$ cat config.mk
export PLATFORM = asap7
export DESIGN_NAME = ram_port_arbiter_flat
export DESIGN_NICKNAME = d
export VERILOG_FILES = /design/src/rtl/ram_port_arbiter_if.sv /design/src/rtl/ram_port_arbiter.sv /design/src/flat_wrapper.sv
export SDC_FILE = /design/constraint.sdc
export NUM_CORES = 1
export LEC_CHECK = 0
export BUFFER_PORTS_ARGS = -buffer_cell BUFx2_ASAP7_75t_R
export CORE_MARGIN = 1.2
export CORE_UTILIZATION = 45
export CORNER = WC
export DETAILED_ROUTE_END_ITERATION = 6
export PLACE_DENSITY_LB_ADDON = 0.08
export SLEW_MARGIN = 20
export SYNTH_ARGS = -nofsm -noshare
export SYNTH_HDL_FRONTEND = slang
export SYNTH_SLANG_ARGS = --single-unit
$ cat constraint.sdc
# times in ps, capacitances in fF
create_clock -name clock -period 420 [get_ports clock]
set_clock_uncertainty 5 [all_clocks]
set_input_delay 42 -clock clock [delete_from_list [all_inputs] [get_ports clock]]
set_output_delay 42 -clock clock [all_outputs]
set_load 0.5 [all_outputs]
$ cat src/rtl/ram_port_arbiter_if.sv
// Master/RAM-side signal bundle for ram_port_arbiter: two requester ports plus the RAM pins.
// "slave" is the arbiter's view; "master" is the view of the masters and RAM driving it.
interface ram_port_arbiter_if #(
   parameter int AW = 16,
   parameter int DW = 16
);
   logic          a_req;
   logic          a_we;
   logic [AW-1:0] a_addr;
   logic [DW-1:0] a_wdata;
   logic          a_gnt;
   logic          a_rvalid;
   logic [DW-1:0] a_rdata;

   logic          b_req;
   logic          b_we;
   logic [AW-1:0] b_addr;
   logic [DW-1:0] b_wdata;
   logic          b_gnt;
   logic          b_rvalid;
   logic [DW-1:0] b_rdata;

   logic [AW-1:0] ram_address;
   logic          ram_wren;
   logic [DW-1:0] ram_data;
   logic [DW-1:0] ram_q;

   modport slave (
      input  a_req, a_we, a_addr, a_wdata,
      input  b_req, b_we, b_addr, b_wdata,
      input  ram_q,
      output a_gnt, a_rvalid, a_rdata,
      output b_gnt, b_rvalid, b_rdata,
      output ram_address, ram_wren, ram_data
   );

   modport master (
      output a_req, a_we, a_addr, a_wdata,
      output b_req, b_we, b_addr, b_wdata,
      output ram_q,
      input  a_gnt, a_rvalid, a_rdata,
      input  b_gnt, b_rvalid, b_rdata,
      input  ram_address, ram_wren, ram_data
   );
endinterface

$ cat src/rtl/ram_port_arbiter.sv
// Two-port arbiter for a single-port RAM: fixed priority to A, with a starvation guard
// that forces a B grant after MAX_WAIT denied cycles. Read data returns in issue order.
module ram_port_arbiter #(
   parameter int AW       = 16,
   parameter int DW       = 16,
   parameter int RD_LAT   = 2,
   parameter int MAX_WAIT = 4
) (
   input  logic                clock,
   input  logic                reset,
   ram_port_arbiter_if.slave   bus,
   output logic [3:0]          starve_cnt
);
   logic [3:0]        starve_q, starve_d;
   logic              force_b, a_gnt, b_gnt;
   logic [AW-1:0]     addr_q, addr_d;
   logic [DW-1:0]     data_q, data_d;
   logic              wren_q, wren_d;
   logic              iss_vld_q, iss_vld_d;
   logic              iss_port_q, iss_port_d;
   logic [RD_LAT-1:0] tag_vld_q, tag_vld_d;
   logic [RD_LAT-1:0] tag_port_q, tag_port_d;

   assign force_b = (starve_q >= 4'(MAX_WAIT)) & bus.b_req;
   assign a_gnt   = bus.a_req & ~force_b & ~reset;
   assign b_gnt   = bus.b_req & (~bus.a_req | force_b) & ~reset;

   always_comb begin
      addr_d     = addr_q;
      data_d     = data_q;
      wren_d     = 1'b0;
      iss_vld_d  = 1'b0;
      iss_port_d = 1'b0;
      if (a_gnt) begin
         addr_d    = bus.a_addr;
         data_d    = bus.a_wdata;
         wren_d    = bus.a_we;
         iss_vld_d = ~bus.a_we;
      end else if (b_gnt) begin
         addr_d     = bus.b_addr;
         data_d     = bus.b_wdata;
         wren_d     = bus.b_we;
         iss_vld_d  = ~bus.b_we;
         iss_port_d = 1'b1;
      end
   end

   always_comb begin
      if (!bus.b_req || b_gnt) begin
         starve_d = '0;
      end else if (starve_q != 4'hF) begin
         starve_d = starve_q + 4'd1;
      end else begin
         starve_d = starve_q;
      end
   end

   // The tag rides with the access on the RAM pins for one cycle, then ages RD_LAT stages
   // so that its last stage lines up with ram_q for that access.
   always_comb begin
      tag_vld_d     = '0;
      tag_port_d    = '0;
      tag_vld_d[0]  = iss_vld_q;
      tag_port_d[0] = iss_port_q;
      for (int unsigned i = 1; i < RD_LAT; i++) begin
         tag_vld_d[i]  = tag_vld_q[i-1];
         tag_port_d[i] = tag_port_q[i-1];
      end
   end

   always_ff @(posedge clock) begin
      if (reset) begin
         starve_q   <= '0;
         addr_q     <= '0;
         data_q     <= '0;
         wren_q     <= 1'b0;
         iss_vld_q  <= 1'b0;
         iss_port_q <= 1'b0;
         tag_vld_q  <= '0;
         tag_port_q <= '0;
      end else begin
         starve_q   <= starve_d;
         addr_q     <= addr_d;
         data_q     <= data_d;
         wren_q     <= wren_d;
         iss_vld_q  <= iss_vld_d;
         iss_port_q <= iss_port_d;
         tag_vld_q  <= tag_vld_d;
         tag_port_q <= tag_port_d;
      end
   end

   assign bus.a_gnt       = a_gnt;
   assign bus.b_gnt       = b_gnt;
   assign bus.a_rvalid    = tag_vld_q[RD_LAT-1] & ~tag_port_q[RD_LAT-1] & ~reset;
   assign bus.b_rvalid    = tag_vld_q[RD_LAT-1] &  tag_port_q[RD_LAT-1] & ~reset;
   assign bus.a_rdata     = bus.ram_q;
   assign bus.b_rdata     = bus.ram_q;
   assign bus.ram_address = addr_q;
   assign bus.ram_data    = data_q;
   assign bus.ram_wren    = wren_q;
   assign starve_cnt      = starve_q;
endmodule

$ cat src/flat_wrapper.sv
// flat-port wrapper written by rule: the top's interface ports become plain ports
module ram_port_arbiter_flat 
#(
   parameter int AW       = 16,
   parameter int DW       = 16,
   parameter int RD_LAT   = 2,
   parameter int MAX_WAIT = 4
)
  (clock, reset, starve_cnt, bus_a_req, bus_a_we, bus_a_addr, bus_a_wdata, bus_b_req, bus_b_we, bus_b_addr, bus_b_wdata, bus_ram_q, bus_a_gnt, bus_a_rvalid, bus_a_rdata, bus_b_gnt, bus_b_rvalid, bus_b_rdata, bus_ram_address, bus_ram_wren, bus_ram_data);
  ram_port_arbiter_if #(.AW(AW), .DW(DW)) bus_i ();
  input  logic clock;
  input  logic reset;
  output logic [3:0] starve_cnt;
  input wire logic [$bits(bus_i.a_req)-1:0] bus_a_req;
  input wire logic [$bits(bus_i.a_we)-1:0] bus_a_we;
  input wire logic [$bits(bus_i.a_addr)-1:0] bus_a_addr;
  input wire logic [$bits(bus_i.a_wdata)-1:0] bus_a_wdata;
  input wire logic [$bits(bus_i.b_req)-1:0] bus_b_req;
  input wire logic [$bits(bus_i.b_we)-1:0] bus_b_we;
  input wire logic [$bits(bus_i.b_addr)-1:0] bus_b_addr;
  input wire logic [$bits(bus_i.b_wdata)-1:0] bus_b_wdata;
  input wire logic [$bits(bus_i.ram_q)-1:0] bus_ram_q;
  output wire logic [$bits(bus_i.a_gnt)-1:0] bus_a_gnt;
  output wire logic [$bits(bus_i.a_rvalid)-1:0] bus_a_rvalid;
  output wire logic [$bits(bus_i.a_rdata)-1:0] bus_a_rdata;
  output wire logic [$bits(bus_i.b_gnt)-1:0] bus_b_gnt;
  output wire logic [$bits(bus_i.b_rvalid)-1:0] bus_b_rvalid;
  output wire logic [$bits(bus_i.b_rdata)-1:0] bus_b_rdata;
  output wire logic [$bits(bus_i.ram_address)-1:0] bus_ram_address;
  output wire logic [$bits(bus_i.ram_wren)-1:0] bus_ram_wren;
  output wire logic [$bits(bus_i.ram_data)-1:0] bus_ram_data;
  assign bus_i.a_req = bus_a_req;
  assign bus_i.a_we = bus_a_we;
  assign bus_i.a_addr = bus_a_addr;
  assign bus_i.a_wdata = bus_a_wdata;
  assign bus_i.b_req = bus_b_req;
  assign bus_i.b_we = bus_b_we;
  assign bus_i.b_addr = bus_b_addr;
  assign bus_i.b_wdata = bus_b_wdata;
  assign bus_i.ram_q = bus_ram_q;
  assign bus_a_gnt = bus_i.a_gnt;
  assign bus_a_rvalid = bus_i.a_rvalid;
  assign bus_a_rdata = bus_i.a_rdata;
  assign bus_b_gnt = bus_i.b_gnt;
  assign bus_b_rvalid = bus_i.b_rvalid;
  assign bus_b_rdata = bus_i.b_rdata;
  assign bus_ram_address = bus_i.ram_address;
  assign bus_ram_wren = bus_i.ram_wren;
  assign bus_ram_data = bus_i.ram_data;
  ram_port_arbiter #(.AW(AW), .DW(DW), .RD_LAT(RD_LAT), .MAX_WAIT(MAX_WAIT)) u_core (.clock(clock), .reset(reset), .bus(bus_i), .starve_cnt(starve_cnt));
endmodule
==> run metrics, run 1 <==
Worst-Skew Late Latency=roughly 80 ps; crit path DAT=between 400 and 500 ps; via-per-instance ratio=5.80; Worst Hold Launch=bus_a_req; count of state elements after synthesis=43; Gate Count Post-Synth=about 290; Max-cap violations=0; yosys warns=1; Post-synth ARST share=0%; crit path capture type=flip-flop; clock sink count=43; clk buf depth=2; Total Wirelength=756 um; Vias=between 2000 and 3000; IO Port Bufs=110; Final Setup Violations=0; Final Critical Period=just under 400 ps; Power Dens Cells=approximately 5200 nW/um^2; proportion of netlist area held by the largest area contributor=roughly two fifths; LEAKAGE=546 nW; clock share of power=between 20% and 30%; Die H=roughly 11 um; Finished Cell Area=between 40 and 50 sq um; Chip Width=~11 um; Synth-to-Final Area Change=33.7%; clk root buf=BUFx2; Post-synth top cells=43 x DFFHQNx1, 42 x INVx1, 40 x BUFx2; Worst Path Required=~480 ps; status=finished clean; Crit Path Category=reg2reg; overall die area=119 sq um; reg2reg start=u_core.starve_cnt[2]; sequential share of power=between 40 and 50%; GP Congestion=~0.54; CP Launch Type=flip-flop; Final #Nets=around 490; TNS Setup=0 ps; floorplan core area=between 60 and 70 sq um; DRT iter0 DRCs=53; FF-to-FF End=u_core.bus.ram_data[7]; diodes inserted=0; Cell Area, Placed=approximately 38 sq um; hold path depth=3; CTS Buf Count=5; fmax=roughly 2.6 GHz; mapped cell area=32.4 sq um; routed length per instance=between 1.5 and 2 um; share of layout cells above drive strength 1=roughly three fifths; Total GRT Usage=between 7 and 8%; Mean Syn Cell Area=around 0.11 sq um; Hold Path End=u_core.starve_cnt[1]; final hold violation count=0; # rows=30; Worst VDD drop=about 1.5 mV; I/O pins=approximately 160; worst r2r path cells=6; net switching component of the power=0.0000533 W; DRT Pass-1 Iters=4; Min-Delay Path Class=in2reg; crit-path max FO=25; RSZ-0062 raised after global routing=no; Worst Max-Slew Pin Slew=around 180 ps; Netlist cell types=22; Gate power share=24.8%; Internal Power=around 0.00017 W; Top FF cell, synth=DFFHQNx1; DR DRC count=0; sequential fraction of the synthesis area=38.7%; reg2reg setup slack=~34 ps; GRT Residual Overflow=0; HPWL Detailed=between 500 and 600 um; Max Slew Vio Count=0; final hold slack=~6.2 ps; Slew Limit Headroom=about 43%; Clock H-tree levels=2; Worst-path clk slew=~56 ps; Antenna Violating Nets Remaining=0; largest net degree at the start of global routing=33; global-route wire length before repair=1190 um; synthesized net count=372; Switching Share=a little under a quarter; Initial Util=between 40% and 50%; cell type with the highest aggregate area in the netlist=DFFHQNx1; CTS tree=done; Synth area leaders=DFFHQNx1 39%, AND3x1 9.7%, AO21x2 9.4%, AO21x1 9.2%, BUFx2 9.0%; most instantiated library cell after synthesis=DFFHQNx1; vias in the first global route=approximately 2600; Tcrit/Tclk final=91.9%
==> final cells by class <==
class / instances / area [sq um]
Inverter: 45 / 2.07
Sequential cell: 43 / 12.5
Clock buffer: 8 / 0.977
Tie cell: 1 / 0.0437
Timing Repair inverter: 1 / 0.0875
Fill cell: 416 / 24.9
Multi-Input combinational cell: 146 / 13.7
Timing Repair Buffer: 165 / 12.2
Tap cell: 60 / 1.75
==> per-stage QoR <==
| stage | total power (W) | utilization (%) | worst slack, ps | instances |
|---|---|---|---|---|
| 3_5_place_dp | 0.000158 | 56.3 | 48.2 | 408 |
| 6_report | 0.000224 | 63.5 | 34.2 | 469 |
| 5_1_grt | 0.000232 | 63.5 | 21.5 | 469 |
| 4_1_cts | 0.000224 | 62.4 | 36.2 | 458 |
| 2_1_floorplan | 0.000145 | - | 93.3 | 286 |
| 3_3_place_gp | 0.000158 | 56.3 | 53.8 | 408 |
==> power by group through the flow <==
stage | clock network [W] | logic (W) | registers, W
floorplan | 0 | 0.0000364 | 0.000109
global placement | 0 | 0.0000489 | 0.000109
detailed placement | 0 | 0.0000491 | 0.000109
CTS | 0.0000643 | 0.0000547 | 0.000105
global route | 0.0000674 | 0.0000588 | 0.000106
finish | 0.0000635 | 0.0000556 | 0.000105
==> cells in the final DEF, fill, tap and decap left out <==
master,instances
BUFx2,166
DFFHQNx1,43
INVx1,42
AND3x1,36
AO21x1,34
AND2x2,32
AO21x2,30
NOR2x1,4
BUFx10,3
INVx2,2
OA211x2,2
AO22x2,2
BUFx3,2
NAND2x2,1
AO211x2,1
INVx6,1
OR3x1,1
AND5x1,1
AND4x1,1
XOR2x2,1
INVx4,1
BUFx6f,1
BUFx5,1
TIELOx1,1
==> per-layer routing <==
metal / routed length [um] / vias to the layer above / track usage [%]
M1: - / 1119 / -
M2: 282 / 1291 / 16.1
M3: 324 / 202 / 13.8
M4: 87 / 96 / 3.49
M5: 60 / 10 / 4.13
M6: 1 / 0 / 0.106
M7: 0 / - / 0
==> worst max-delay path by stage <==
stage,startpoint,endpoint,slack [ps]
3_5_place_dp,u_core.starve_cnt[2],bus_a_gnt,48
5_1_grt,u_core.starve_cnt[3],u_core.bus.ram_address[0],21
6_report,u_core.starve_cnt[2],u_core.bus.ram_data[7],34
2_1_floorplan,u_core.starve_cnt[2],u_core.bus.ram_data[5],93
3_3_place_gp,u_core.starve_cnt[2],bus_a_gnt,54
4_1_cts,u_core.starve_cnt[2],u_core.bus.ram_address[5],36
==> critical path, cell delays in order (launching register included) <==
cell and delay [ps]:
DFFHQNx1 103, NAND2x2 32, AO211x2 57, BUFx3 50, BUFx6f 50, AND3x1 43, AO21x2 25
==> sequential cells by signal, summed over array words and instances, names as in the netlist <==
name and flops:
u_core.tag_vld_q 2, u_core.bus.ram_wren 1, u_core.iss_port_q 1, u_core.iss_vld_q 1, u_core.bus.ram_address 16, u_core.bus.ram_data 16
u_core.tag_port_q 2, u_core.starve_cnt 4
==> cell families after synthesis <==
family	after synthesis	share of synthesized area, %
AND/OR/NAND/NOR	76	20.8
other	1	0.135
AO/OA/AOI/OAI	69	21.0
buffers and inverters	96	18.9
flip-flops	43	38.7
XOR/XNOR	1	0.495
==> what timing repair did <==
item / in CTS / in global routing
hold buffers: 38 / 11
hold endpoints to repair: 38 / 11
setup endpoints to repair: 1 / 0
setup buffers: 3 / 0
gates resized for setup: 3 / 0
Note: power is estimated with default switching activity, not from simulation.
==> run 2: changes to the inputs <==
ABC_AREA = 1   (was default)
BUFFER_PORTS_ARGS = default   (was -buffer_cell BUFx2_ASAP7_75t_R)
CORE_UTILIZATION = 60   (was 45)
DONT_BUFFER_PORTS = 1   (was default)
==> run 2 against run 1 <==
Effect of this change: sequential share of layout area is 4.1 points lower; critical path type unchanged; hold slack worse by 4.0 ps; die area is 3.4% higher; sequential power hardly changed; count of clock-buffer cells in the layout stayed put; largest cell class unchanged; flip-flop and latch count stayed put.
==> run metrics, run 2 <==
status=finished clean (unchanged); Chip Width=11.1 um (was 10.9 um); Final Setup Violations=0 (unchanged); Worst-Skew Late Latency=82 ps (was 80 ps); clk root buf=BUFx2 (unchanged); CP Launch Type=flip-flop (unchanged); reg2reg start=u_core.starve_cnt[2] (unchanged); LEAKAGE=530 nW (was 546 nW); Worst-path clk slew=66 ps (was 56 ps); setup bufs post-CTS=0 (was 3); floorplan core area=71.9 sq um (was 68.2 sq um); Fill cells=412 (was 416); CTS tree=done (unchanged); Min-Delay Path Class=in2reg (unchanged); non-filler cells in the finished layout=508 (was 469); Total Wirelength=839 um (was 756 um); hold path depth=5 (was 3); final hold slack=2.21 ps (was 6.18 ps); placed cells=407 (was 408); DRT iter0 DRCs=76 (was 53); Netlist cell types=22 (unchanged); synthesized net count=483 (was 372); Antenna Violating Nets Remaining=0 (unchanged); crit-path max FO=21 (was 25); GP Congestion=0.525 (was 0.544); most common cell after layout, fill and taps aside=BUFx2 (unchanged); Top FF cell, synth=DFFHQNx1 (unchanged); crit path DAT=468 ps (was 444 ps); Synth-to-Final Area Change=12.1% (was 33.7%); clk buf depth=2 (unchanged); Worst Setup SP=u_core.starve_cnt[2] (unchanged); IO Port Bufs=0 (was 110); M3 Wirelength=364 um (was 324 um); FF-to-FF End=u_core.bus.ram_data[12] (was u_core.bus.ram_data[7]); Total GRT Usage=8.49% (was 7.64%); Max Used Layer=M6 (unchanged); Gate Count Post-Synth=397 (was 286); Tot Pwr=0.000255 W (was 0.000224 W); yosys warns=1 (unchanged); fmax=2.45 GHz (was 2.59 GHz); worst r2r path cells=8 (was 6); final hold violation count=0 (unchanged); reg2reg setup slack=12 ps (was 34 ps); Hold Path End=u_core.bus.ram_address[14] (was u_core.starve_cnt[1]); largest family of logic cells by synthesized area=simple AND/OR/NAND/NOR gates (was compound AO/OA/AOI/OAI gates); Final Critical Period=408 ps (was 386 ps); largest net degree at the start of global routing=69 (was 33); Max Slew Vio Count=0 (unchanged); HPWL Detailed=570 um (was 529 um); simple-gate share of the synthesized area=33.0% (was 20.8%); Tcrit/Tclk final=97.1% (was 91.9%); clock sink count=43 (unchanged); DR WL M4=100 um (was 87 um); RSZ-0062 raised after global routing=no (unchanged); global-route wire length before repair=1370 um (was 1190 um); Adder-Cell Fraction of Synth Area=0% (unchanged); I/O pins=159 (unchanged); share of layout cells above drive strength 1=27.4% (was 60.1%); Die H=11.1 um (was 10.9 um); Worst Hold Launch=bus_a_addr[14] (was bus_a_req); complex-gate fraction of the synthesized area=18.7% (was 21.0%); crit path capture type=flip-flop (unchanged); overall die area=123 sq um (was 119 sq um); cell type with the highest aggregate area in the netlist=DFFHQNx1 (unchanged); Post-synth top cells=97 x NAND2x1, 76 x INVx1, 43 x DFFHQNx1 (was 43 x DFFHQNx1, 42 x INVx1, 40 x BUFx2); Max-cap violations=0 (unchanged); CP Depth=8 (was 6); Power Dens Cells=5050 nW/um^2 (was 5170 nW/um^2); Final #Nets=531 (was 494); Worst Max-Slew Pin Slew=177 ps (was 182 ps); Synth area leaders=DFFHQNx1 28%, NAND2x1 19%, NAND3x1 11%, AOI21x1 8.5%, OAI21x1 8.5% (was DFFHQNx1 39%, AND3x1 9.7%, AO21x2 9.4%, AO21x1 9.2%, BUFx2 9.0%); proportion of netlist area held by the largest area contributor=27.8% (was 38.7%); vias in the first global route=2950 (was 2647); mapped cell area=45.1 sq um (was 32.4 sq um); WP buf/inv=3 (was 2); DRT Pass-1 Iters=3 (was 4); Worst Path Required=480 ps (was 478 ps); count of state elements after synthesis=43 (unchanged); via-per-instance ratio=6.05 (was 5.80); Worst VDD drop=1.92 mV (was 1.47 mV); Mean Syn Cell Area=0.114 sq um (was 0.113 sq um); diodes inserted=0 (unchanged); DR DRC count=0 (unchanged); Critical-path top delay cell=DFFHQNx1 (unchanged); routed length per instance=1.65 um (was 1.61 um); M2 wire length=300 um (was 282 um); Crit Path Category=reg2reg (unchanged); Worst path max stage delay=102 ps (was 103 ps); sequential fraction of the synthesis area=27.8% (was 38.7%); Vias=3072 (was 2718); XOR/XNOR Fraction of Synth Area=0.711% (was 0.495%); Initial Util=62.8% (was 47.5%); Post-synth ARST share=0% (unchanged); Clock H-tree levels=2 (unchanged); TNS Setup=0 ps (unchanged); most instantiated library cell after synthesis=NAND2x1 (was DFFHQNx1); crit path cell chain=NAND2x1 > AOI21x1 > BUFx4 > NAND3x1 > NAND2x1 > BUFx2 > AOI21x1 > BUFx2 (was NAND2x2 > AO211x2 > BUFx3 > BUFx6f > AND3x1 > AO21x2); CTS Buf Count=5 (unchanged); delay-heaviest family, CP=buffers and inverters (was flip-flops); # rows=31 (was 30); Slew Limit Headroom=44.6% (was 43.2%); GRT Residual Overflow=0 (unchanged); post-layout util=70.3% (was 63.5%); most frequent cells in the layout=99 x BUFx2, 97 x NAND2x1, 76 x INVx1 (was 166 x BUFx2, 43 x DFFHQNx1, 42 x INVx1)
run 2: cell count changes in the layout (fill, tap and decap cells not counted), moves of 34 or more:
cell,before,now
AO21x1,34,0
NAND2x1,0,97
BUFx2,166,99
INVx1,42,76
run 2: cell families after synthesis:
family,count (synthesis)
simple gates,142
buf+inv,137
compound gates,72
flops,43
xor+xnor,2
other cells,1
run 2: how the worst max path moves through the flow:
stage	endpoint	slack (ps)
2_1_floorplan	u_core.bus.ram_address[7]	119
3_3_place_gp	u_core.bus.ram_address[2]	93
3_5_place_dp	u_core.bus.ram_address[9]	88
4_1_cts	bus_a_gnt	8
5_1_grt	u_core.bus.ram_data[12]	0.4
6_report	u_core.bus.ram_data[12]	12
run 2: where the power goes:
group          internal (W)  leakage (nW)  switching, W
clock network     0.0000548          28.8     0.0000329
registers          0.000103           118    0.00000186
logic             0.0000262           384     0.0000364
total              0.000184           530     0.0000712
run 2: metrics by stage:
step | worst slack [ps] | instance area (sq um)
6_report | 12.1 | 50.5
5_1_grt | 0.387 | 50.5
4_1_cts | 7.82 | 50.1
3_5_place_dp | 88.0 | 42.2
3_3_place_gp | 93.1 | 42.2
2_1_floorplan | 119 | 45.1
run 2: cell type report:
type / instances / area, sq um / share of cell area, %
Clock buffer: 8 / 1.44 / 2.86
Tap cell: 62 / 1.81 / 3.58
Tie cell: 1 / 0.0437 / 0.0865
Sequential cell: 43 / 12.5 / 24.8
Timing Repair Buffer: 101 / 7.68 / 15.2
Multi-Input combinational cell: 216 / 23.6 / 46.8
Inverter: 77 / 3.40 / 6.72
run 2: worst register-to-register path, stage by stage, from the launching register on:
cell	delay (ps)
DFFHQNx1	102
NAND2x1	32
AOI21x1	22
BUFx4	82
NAND3x1	47
NAND2x1	18
BUFx2	31
AOI21x1	16
BUFx2	35
run 2: layer usage:
layer,track usage (%),vias up
M7,0,-
M6,0.156,0
M5,3.76,11
M4,4.15,101
M3,15.4,185
M2,18.4,1516
M1,-,1259
run 2: repair_timing:
item	4_1_cts	5_1_grt
endpoints found under the hold margin	38	6
setup endpoints to repair	0	1
hold buffers	87	6
